--- config.mk ---
export PLATFORM = asap7
export DESIGN_NAME = light_step_sequencer
export DESIGN_NICKNAME = d
export VERILOG_FILES = /design/src/rtl/light_pkg.sv /design/src/rtl/tick_prescaler.sv /design/src/rtl/light_step_sequencer.sv
export SDC_FILE = /design/constraint.sdc
export NUM_CORES = 1
export LEC_CHECK = 0
export ABC_AREA = 1
export BUFFER_PORTS_ARGS = -buffer_cell BUFx2_ASAP7_75t_R
export CORE_UTILIZATION = 45
export CORNER = BC
export CTS_CLUSTER_DIAMETER = 20
export DETAILED_ROUTE_END_ITERATION = 7
export MAX_ROUTING_LAYER = M5
export PLACE_DENSITY_LB_ADDON = 0.08
export SYNTH_ARGS = -nofsm -noshare
export SYNTH_HDL_FRONTEND = slang
export SYNTH_SLANG_ARGS = --single-unit
--- constraint.sdc ---
# times in ps, capacitances in fF
create_clock -name clk_i -period 185 [get_ports clk_i]
set_clock_uncertainty 10 [all_clocks]
set_input_delay 27.75 -clock clk_i [delete_from_list [all_inputs] [get_ports clk_i]]
set_output_delay 27.75 -clock clk_i [all_outputs]
set_load 5 [all_outputs]
--- src/rtl/light_pkg.sv ---
// Shared definitions for the light display sequencing path: index width,
// default wrap point, controller state encoding and the load clamp helper.
package light_pkg;

  localparam int SEL_W       = 6;
  localparam int SEL_MAX_DEF = 59;

  typedef enum logic [1:0] {
    ST_IDLE   = 2'd0,
    ST_RUN    = 2'd1,
    ST_PAUSED = 2'd2
  } state_e;

  function automatic logic [SEL_W-1:0] sel_clamp(input logic [SEL_W-1:0] v,
                                                 input logic [SEL_W-1:0] max_v);
    return (v > max_v) ? max_v : v;
  endfunction

endpackage

--- src/rtl/tick_prescaler.sv ---
// Step-rate prescaler: counts 0..TICK_DIV-1 while enabled, clear wins over enable.
// Terminal count is a combinational decode of the current count.
module tick_prescaler #(
  parameter int TICK_DIV = 4
) (
  input  logic clk_i,
  input  logic rst_i,
  input  logic en_i,
  input  logic clr_i,
  output logic tc_o
);

  localparam int            PW   = (TICK_DIV > 1) ? $clog2(TICK_DIV) : 1;
  localparam logic [PW-1:0] LAST = PW'(TICK_DIV - 1);

  logic [PW-1:0] pcnt_q, pcnt_d;

  assign tc_o = (pcnt_q == LAST);

  always_comb begin
    pcnt_d = pcnt_q;
    if (clr_i) begin
      pcnt_d = '0;
    end else if (en_i) begin
      pcnt_d = tc_o ? '0 : pcnt_q + PW'(1);
    end
  end

  always_ff @(posedge clk_i) begin
    if (rst_i) begin
      pcnt_q <= '0;
    end else begin
      pcnt_q <= pcnt_d;
    end
  end

endmodule

--- src/rtl/light_step_sequencer.sv ---
// Generates the shared sel index for the light decoders, stepping 0..SEL_MAX at
// the prescaled rate, with start/pause/stop/load control. All outputs registered.
module light_step_sequencer
  import light_pkg::*;
#(
  parameter int TICK_DIV = 50_000_000,
  parameter int SEL_MAX  = SEL_MAX_DEF
) (
  input  logic             clk_i,
  input  logic             rst_i,
  input  logic             start_i,
  input  logic             pause_i,
  input  logic             stop_i,
  input  logic             load_i,
  input  logic [SEL_W-1:0] load_val_i,
  output logic [SEL_W-1:0] sel_o,
  output logic             step_o,
  output logic             wrap_o,
  output logic             busy_o,
  output logic [1:0]       state_o
);

  localparam logic [SEL_W-1:0] SEL_LAST = SEL_W'(SEL_MAX);

  state_e           state_q, state_d;
  logic [SEL_W-1:0] sel_q, sel_d;
  logic             step_q, step_d;
  logic             wrap_q, wrap_d;
  logic             busy_q, busy_d;
  logic             pc_en, pc_clr, pc_tc;

  tick_prescaler #(
    .TICK_DIV(TICK_DIV)
  ) u_prescaler (
    .clk_i (clk_i),
    .rst_i (rst_i),
    .en_i  (pc_en),
    .clr_i (pc_clr),
    .tc_o  (pc_tc)
  );

  always_comb begin
    state_d = state_q;
    sel_d   = sel_q;
    step_d  = 1'b0;
    wrap_d  = 1'b0;
    pc_en   = 1'b0;
    pc_clr  = 1'b0;
    if (stop_i) begin
      state_d = ST_IDLE;
      sel_d   = '0;
      pc_clr  = 1'b1;
    end else begin
      case (state_q)
        ST_IDLE: begin
          pc_clr = 1'b1;
          if (start_i && !pause_i) state_d = ST_RUN;
        end
        ST_RUN: begin
          // A pause or load cycle never advances; load reseeds the prescaler below.
          if (pause_i) begin
            state_d = ST_PAUSED;
          end else if (!load_i) begin
            pc_en = 1'b1;
            if (pc_tc) begin
              step_d = 1'b1;
              if (sel_q == SEL_LAST) begin
                sel_d  = '0;
                wrap_d = 1'b1;
              end else begin
                sel_d = sel_q + 1'b1;
              end
            end
          end
        end
        ST_PAUSED: begin
          if (start_i && !pause_i) state_d = ST_RUN;
        end
        default: state_d = ST_IDLE;
      endcase
      if (load_i) begin
        sel_d  = sel_clamp(load_val_i, SEL_LAST);
        pc_clr = 1'b1;
      end
    end
    busy_d = (state_d == ST_RUN);
  end

  always_ff @(posedge clk_i) begin
    if (rst_i) begin
      state_q <= ST_IDLE;
      sel_q   <= '0;
      step_q  <= 1'b0;
      wrap_q  <= 1'b0;
      busy_q  <= 1'b0;
    end else begin
      state_q <= state_d;
      sel_q   <= sel_d;
      step_q  <= step_d;
      wrap_q  <= wrap_d;
      busy_q  <= busy_d;
    end
  end

  assign sel_o   = sel_q;
  assign step_o  = step_q;
  assign wrap_o  = wrap_q;
  assign busy_o  = busy_q;
  assign state_o = state_q;

endmodule

# Word-level counts from Yosys, hierarchy flattened
# Cells that the tools add are included.
# word_totals
ff_bits	37
out_inout_bits	11
input_bits	12
elab_cells	48
# op_classes
n_reduce_logical	11
magnitude_cmp	1
n_mux	20
add_sub_neg	2
bitwise	2
n_eq_ne	6
# op_table
cell	count
$mux 6	6
$add 26x1->26 const B	1
$eq 26x26->1 const B	1
$mux 26	1
$mux 1	9
$add 6x1->6 const B	1
$eq 6x6->1 const B	1
$gt 6x6->1 const B	1
$mux 2	3
$reduce_or 2->1	3
$reduce_or 6->1	1
$reduce_or 5->1	1
$eq 2x1->1 const B	2
$pmux 2 s2	1
$reduce_bool 2->1	2
$reduce_and 3->1	1
$eq 2x2->1 const B	1
$logic_not 2->1	1
$ne 2x1->1 const B	1
$not 1->1	2
$logic_and 1x1->1	1
$logic_not 1->1	1

# Logic depth before layout (Yosys ltp)
# Gate-level depths: netlist of run 1.
# depth
depth_word	6
mapped_depth	9
ltp_nobuf	9

# Modules after synthesis
# From an unflattened synthesis of run 1, not the netlist that was laid out.
# hier_totals
cells_unflattened	302
hier_area_um2	37.748
# by_module_without_submodules
module	n_inst	seq_area_each_um2	area_per_inst_um2	cells_each
tick_prescaler	1	7.582	26.871	206
light_step_sequencer	1	2.916	10.877	96

# Worst setup path before layout of run 1
# OpenSTA, ideal clock, no wires.
# synth_timing
path_kind	reg2reg
startpoint	register, netlist name busy_o
endpoint	register u_prescaler.pcnt_q[14]
path_slack_ps	-18.1
path_buffers	0
t_arrival_ps	177.8
required_ps	159.7
synth_period_minus_slack_ps	203.1
path_stages_with_launch	8
setup_time_ps	15.3
cell_sequence	DFFHQNx1 -> INVx3 -> AND3x1 -> AND2x4 -> NAND2x2 -> INVx3 -> AOI21x1 -> AND3x2
# synth_lines
element	line_no	source
to (signal assigned)	tick_prescaler.sv:33	pcnt_q <= pcnt_d;
to (decl)	tick_prescaler.sv:16	logic [PW-1:0] pcnt_q, pcnt_d;

# Worst setup path after layout of run 1
# layout_timing
startpoint	register u_prescaler.pcnt_q[9]
endpoint	register sel_q[5], in the netlist sel_o[5]
# layout_via
elab_chain_len	3
# layout_rtl
element	line_no	source
$eq 26x26->1	tick_prescaler.sv:18	assign tc_o = (pcnt_q == LAST);
$reduce_bool 2->1 (no line)	--	
$reduce_and 3->1 (no line)	--	
to (signal assigned)	light_step_sequencer.sv:98	sel_q <= sel_d;
to (decl)	light_step_sequencer.sv:26	logic [SEL_W-1:0] sel_q, sel_d;
# Every way passes these cells.
# A chain may end at the register's enable or synchronous reset.

==> reports/summary.txt, run 1 <==
I/O pins: 23
Pin count of the biggest net entering global routing: 13
DR vias/cell: 5.70
Detailed-route wire length: 705 um
CP startpoint kind: register
GP Congestion: 0.579
CTS tree: built
Final hold violation count: 0
Chip Width: 11.2 um
Worst setup path start: u_prescaler.pcnt_q[9]
Clk slew on worst S/H paths: 25 ps
DR WL/cell: 1.47 um
Seq cells post-synth: 36
First-pass GRT wire length: 1190 um
Fin util: 59.8%
M2 WL: 307 um
Syn Inst Count: 318
R2R Setup Slk: -1 ps
Crit path cell chain: BUFx3 > AND4x1 > NAND2x1 > NOR2x2 > AOI21x1 > NOR2x1 > NOR2x1
Synth Area per Inst: 0.120 um2
Gr ovfl total: 0
Crit-path most repeated cell: NOR2x1
Most frequent cells in the layout: BUFx3, NOR2x1, INVx1
Synth cell types: 34
Diodes inserted: 0
DR DRC count: 0
Vias post-DR: 2741
Vias in the first global route: 2686
Worst setup slack after layout: -1.49 ps
Fmax: 5360 MHz
Layout Cells excl Fill: 481
Final #Nets: 426
# rows: 33
R2r startpoint: u_prescaler.pcnt_q[9]
Max FO, Critical Path: 6
Final TNS setup: -1.82 ps
M3 WL: 348 um
Crit path capture: sel_o[5]
TritonRoute pass-1 iters: 4
Most common cell after layout, fill and taps aside: BUFx3
Hold Path Stages: 4
Sequential area share after synthesis: 27.5%
Maximum VDD drop: 3540 uV
Cell taking the most area after synthesis: DFFHQNx1
Chip height: 11.2 um
# port buffers: 22
Worst R2R End: sel_o[5]
Post-DP HPWL: 586 um
Synth warnings: 1
CP max-delay cell: DFFHQNx1
Routed Antenna Nets: 0
RSZ-0062 raised after global routing: true
CP bufs+invs: 1
Top sig layer: M5
Dpl cells: 463
Leak pwr: 33.7 nW
Syn_nets: 330
Top cells by area, synth: DFFHQNx1, NOR2x1, NAND2x1
Bufs on Longest Clock Path: 2
CP arrival: 208 ps
Critical Path Stages: 7
Area Overhead vs Synth: 27.9%
Routed length on M4: 29 um
P per Cell Area: 10500 mW/mm2
Slowest stage delay, CP: 43 ps
Fin Hold WS: 4.73 ps
Hold Path Class: input port to register
Area share of the largest cell type after synthesis: 27.5%
Pre-CTS setup slack: -5.49 ps
Clock sink total: 36
Tcrit/Tclk final: 101%
FF-to-FF path depth: 7
Layout cell share with drive strength beyond 1: 39.3%
Slew Limit Fails: 0
H-Tree Depth: 2
Max-slew headroom: 83.9%
Critical path class: register to register
Top Family by Delay on Critical Path: simple AND/OR/NAND/NOR gates
CTS root buffer: BUFx2
Core area: 81.8 um2
Clock insertion delay at the later pin of the skew report: 40 ps
Fin crit period: 186 ps
CTS Buf Count: 5
Die Area: 126 um2
Max cap viols: 0
GRT Total Usage: 9.55%
Initial DRC Count: 22
Worst-margin pin slew: 51.5 ps
WP data required: 206 ps
Mapped cell area: 38.2 um2
Outcome: complete, but fails checks
Finish-stage setup viols: 2
Violated checks: setup timing
Starting density of the core: 46.7%
Crit. End Element: register
metrics by stage:
| step | cell area (um2) | total power [mW] |
|---|---|---|
| after floorplan | 38.3 | 0.345 |
| after global placement | 46.9 | 0.359 |
| after detailed placement | 46.9 | 0.360 |
| after CTS | 48.0 | 0.516 |
| after global routing | 48.9 | 0.525 |
| final | 48.9 | 0.514 |
area by class of cell:
type                    instances  area (um2)
well taps                      66        1.92
repair buffers                 95        8.34
flip-flops and latches         36        10.5
multi-input cells             227        25.1
fillers                       499        32.9
inverters                      49        2.38
clock buffers                   8       0.627
metal layers:
layer	up-vias	global-route usage [%]
M1	1198	-
M2	1451	16.9
M3	67	14.9
M4	25	1.81
M5	0	1.98
M6	0	-
M7	-	-
cell families (layout without fill, tap and decap cells):
kind of cell              count (synthesis)  count (layout)  share of synthesized area (%)
and+or+nand+nor                         172             172                           47.7
AOI/OAI and AO/OA                        52              52                           15.5
DFF                                      36              36                           27.5
buffers and inverters                    55             152                           8.09
xor gates and xnor gates                  3               3                           1.26
cell usage after synthesis, drive strengths merged:
master,n
NOR2,62
OR3,1
XOR2,2
OR4,2
AOI21,12
AOI22,1
NOR3,13
XNOR2,1
AOI211,1
AND4,4
NAND2,40
OA211,2
OR2,2
NAND3,16
DFFHQN,36
AND2,18
AND3,14
OAI21,24
INV,49
AO22,1
OA21,5
BUF,6
AO21,6
state kept, by name, summed over array words and instances (netlist names):
signal / count
u_prescaler.pcnt_q: 26
sel_o: 6
busy_o: 1
state_o: 1
step_o: 1
wrap_o: 1
worst min path at each step:
stage / start / end / slack (ps)
finish: rst_i / step_o / 5
global placement: u_prescaler.pcnt_q[4] / u_prescaler.pcnt_q[4] / 43
detailed placement: u_prescaler.pcnt_q[4] / u_prescaler.pcnt_q[4] / 43
CTS: load_val_i[3] / sel_o[3] / 4
floorplan: rst_i / sel_o[2] / 31
global route: start_i / busy_o / 3
worst reg2reg max path, delay by kind of cell (launching register included):
family | cells | stage delay, ps
AND/OR/NAND/NOR | 5 | 79
flip-flops | 1 | 43
AO/OA/AOI/OAI | 1 | 28
buffers and inverters | 1 | 20
timing repair:
item | in CTS | in global routing
setup buffers | 5 | 6
endpoints found under the setup margin | 12 | 23
resized for setup | 1 | 11
pin swaps | 7 | 23
cloned | 0 | 0
hold buffers | 0 | 0
power breakdown:
group	switching, mW	total, mW	internal (mW)	leakage (nW)
combinational	0.0309	0.0521	0.0211	27.3
clock	0.102	0.166	0.0632	0.391
sequential	0.00213	0.296	0.294	6.02
No activity file was read; power rests on OpenSTA's default activity.
==> run 2, diff against run 1 <==
Settings changed: CORE_MARGIN set to 1, CORE_UTILIZATION 45 to 35.
==> reports/summary.txt, run 2 (synthesized netlist as in run 1, its figures left out) <==
Clock insertion delay at the later pin of the skew report: 40 ps (about the same)
CTS tree: built (unchanged)
TritonRoute pass-1 iters: 3 (was 4)
H-Tree Depth: 2 (unchanged)
Vias in the first global route: 2675 (was 2686)
Critical path class: register to register (unchanged)
I/O pins: 23 (unchanged)
RSZ-0062 raised after global routing: true (unchanged)
Pwr Total: 0.514 mW (about the same)
CTS root buffer: BUFx2 (unchanged)
Vias post-DR: 2674 (was 2741)
Leak pwr: 33.6 nW (was 33.7 nW)
CTS Buf Count: 5 (unchanged)
Outcome: complete, but fails checks (unchanged)
DR vias/cell: 5.46 (was 5.70)
Clock sink total: 36 (unchanged)
Most common cell after layout, fill and taps aside: BUFx3 (unchanged)
Maximum VDD drop: 4640 uV (was 3540 uV)
Fillers: 609 (was 499)
WP data required: 205 ps (was 206 ps)
CP max-delay cell: DFFHQNx2 (was DFFHQNx1)
Routed Antenna Nets: 0 (unchanged)
Slew Limit Fails: 0 (unchanged)
Largest Register: u_prescaler.pcnt_q (unchanged)
# rows: 38 (was 33)
Crit path capture: sel_o[0] (was sel_o[5])
Fin crit period: 190 ps (was 186 ps)
Worst setup path start: busy_o (was u_prescaler.pcnt_q[9])
P per Cell Area: 10500 mW/mm2 (about the same)
CP arrival: 210 ps (was 208 ps)
Fmax: 5270 MHz (was 5360 MHz)
Dpl cells: 477 (was 463)
Bufs on Longest Clock Path: 2 (unchanged)
DR WL/cell: 1.51 um (was 1.47 um)
GP Congestion: 0.553 (was 0.579)
Crit path cell chain: INVx3 > AND3x1 > AND2x4 > NAND2x2 > BUFx6f > OAI21x1 > NAND2x1 > AOI21x1 (was BUFx3 > AND4x1 > NAND2x1 > NOR2x2 > AOI21x1 > NOR2x1 > NOR2x1)
Max FO, Critical Path: 6 (unchanged)
Worst setup slack after layout: -4.74 ps (was -1.49 ps)
R2R Setup Slk: -5 ps (was -1 ps)
Finished Cell Area: 49.0 um2 (was 48.9 um2)
CP startpoint kind: register (unchanged)
Die Area: 155 um2 (was 126 um2)
Detailed-route wire length: 738 um (was 705 um)
Area Overhead vs Synth: 28.3% (was 27.9%)
GRT Total Usage: 8.25% (was 9.55%)
Pin count of the biggest net entering global routing: 13 (unchanged)
Area of the multi-input gates: 24.9 um2 (was 25.1 um2)
Max-slew headroom: 83.7% (was 83.9%)
Core area: 107 um2 (was 81.8 um2)
Hold Path Stages: 4 (unchanged)
First-pass GRT wire length: 1230 um (was 1190 um)
Diodes inserted: 0 (unchanged)
Worst-margin pin slew: 52.1 ps (was 51.5 ps)
Crit. End Element: register (unchanged)
Max reg flops: 26 (unchanged)
Final hold violation count: 0 (unchanged)
FF-to-FF path depth: 8 (was 7)
Chip height: 12.5 um (was 11.2 um)
Hold_buf cts: 0 (unchanged)
Chip Width: 12.5 um (was 11.2 um)
FF/Latch Area: 10.6 um2 (was 10.5 um2)
Final TNS setup: -27.1 ps (was -1.82 ps)
Post-DP HPWL: 623 um (was 586 um)
Tcrit/Tclk final: 103% (was 101%)
Gr ovfl total: 0 (unchanged)
Clk slew on worst S/H paths: 27 ps (was 25 ps)
Layout Cells excl Fill: 490 (was 481)
Finish-stage setup viols: 13 (was 2)
DR DRC count: 0 (unchanged)
Starting density of the core: 35.8% (was 46.7%)
Initial DRC Count: 13 (was 22)
# port buffers: 22 (unchanged)
Fin util: 45.9% (was 59.8%)
Worst R2R End: sel_o[0] (was sel_o[5])
Hold Path Class: input port to register (unchanged)
Violated checks: setup timing (unchanged)
Post-DP Area: 47.6 um2 (was 46.9 um2)
Max cap viols: 0 (unchanged)
Most frequent cells in the layout: BUFx3, NOR2x1, INVx1 (unchanged)
R2r startpoint: busy_o (was u_prescaler.pcnt_q[9])
Layout cell share with drive strength beyond 1: 39.9% (was 39.3%)
Final #Nets: 425 (was 426)
Slowest stage delay, CP: 54 ps (was 43 ps)
-- run 2: area by class of cell --
class / instances / share of cell area (%)
sequential: 36 / 21.5
inverter: 49 / 4.82
multi-input combinational: 227 / 50.8
clock buffer: 8 / 1.28
tap: 76 / 4.52
timing repair buffer: 94 / 17.1
-- run 2: layer usage --
layer / share of wire, % / global-route usage [%] / wire, um
M6: 0 / - / 0
M2: 42 / 13.6 / 313
M4: 4.5 / 1.82 / 33
M7: 0 / - / 0
M3: 51 / 13.6 / 376
M5: 2.2 / 1.63 / 16
-- run 2: metrics by stage --
| step | hold slack, ps | worst slack (ps) |
|---|---|---|
| 2_1_floorplan | 31.2 | -11.4 |
| 3_3_place_gp | 43.3 | -10.9 |
| 3_5_place_dp | 43.1 | -10.8 |
| 4_1_cts | 1.97 | -6.00 |
| 5_1_grt | 0.504 | -12.2 |
| 6_report | 2.83 | -4.74 |
-- run 2: report_power, final --
part	switching [mW]	internal (mW)	leakage [nW]
logic	0.0311	0.0215	27.1
clock network	0.102	0.0631	0.391
registers	0.00215	0.294	6.11
total	0.136	0.378	33.6
-- run 2: critical path, delay by kind of cell (launching register included) --
| family | cells | cell delay, ps |
|---|---|---|
| simple gates | 4 | 56 |
| flops | 1 | 54 |
| compound gates | 2 | 35 |
| buf+inv | 2 | 22 |
-- run 2: repair_timing --
item,4_1_cts,5_1_grt
pin swaps,12,12
gates resized for setup,6,7
setup endpoints to repair,22,32
setup buffers,4,2
cloned,0,0
-- run 2: worst min-delay path by stage --
stage | start | endpoint | slack, ps
global placement | sel_o[4] | sel_o[4] | 43
detailed placement | sel_o[4] | sel_o[4] | 43
CTS | rst_i | step_o | 2
global route | start_i | busy_o | 0.5
floorplan | rst_i | sel_o[2] | 31
finish | rst_i | step_o | 3
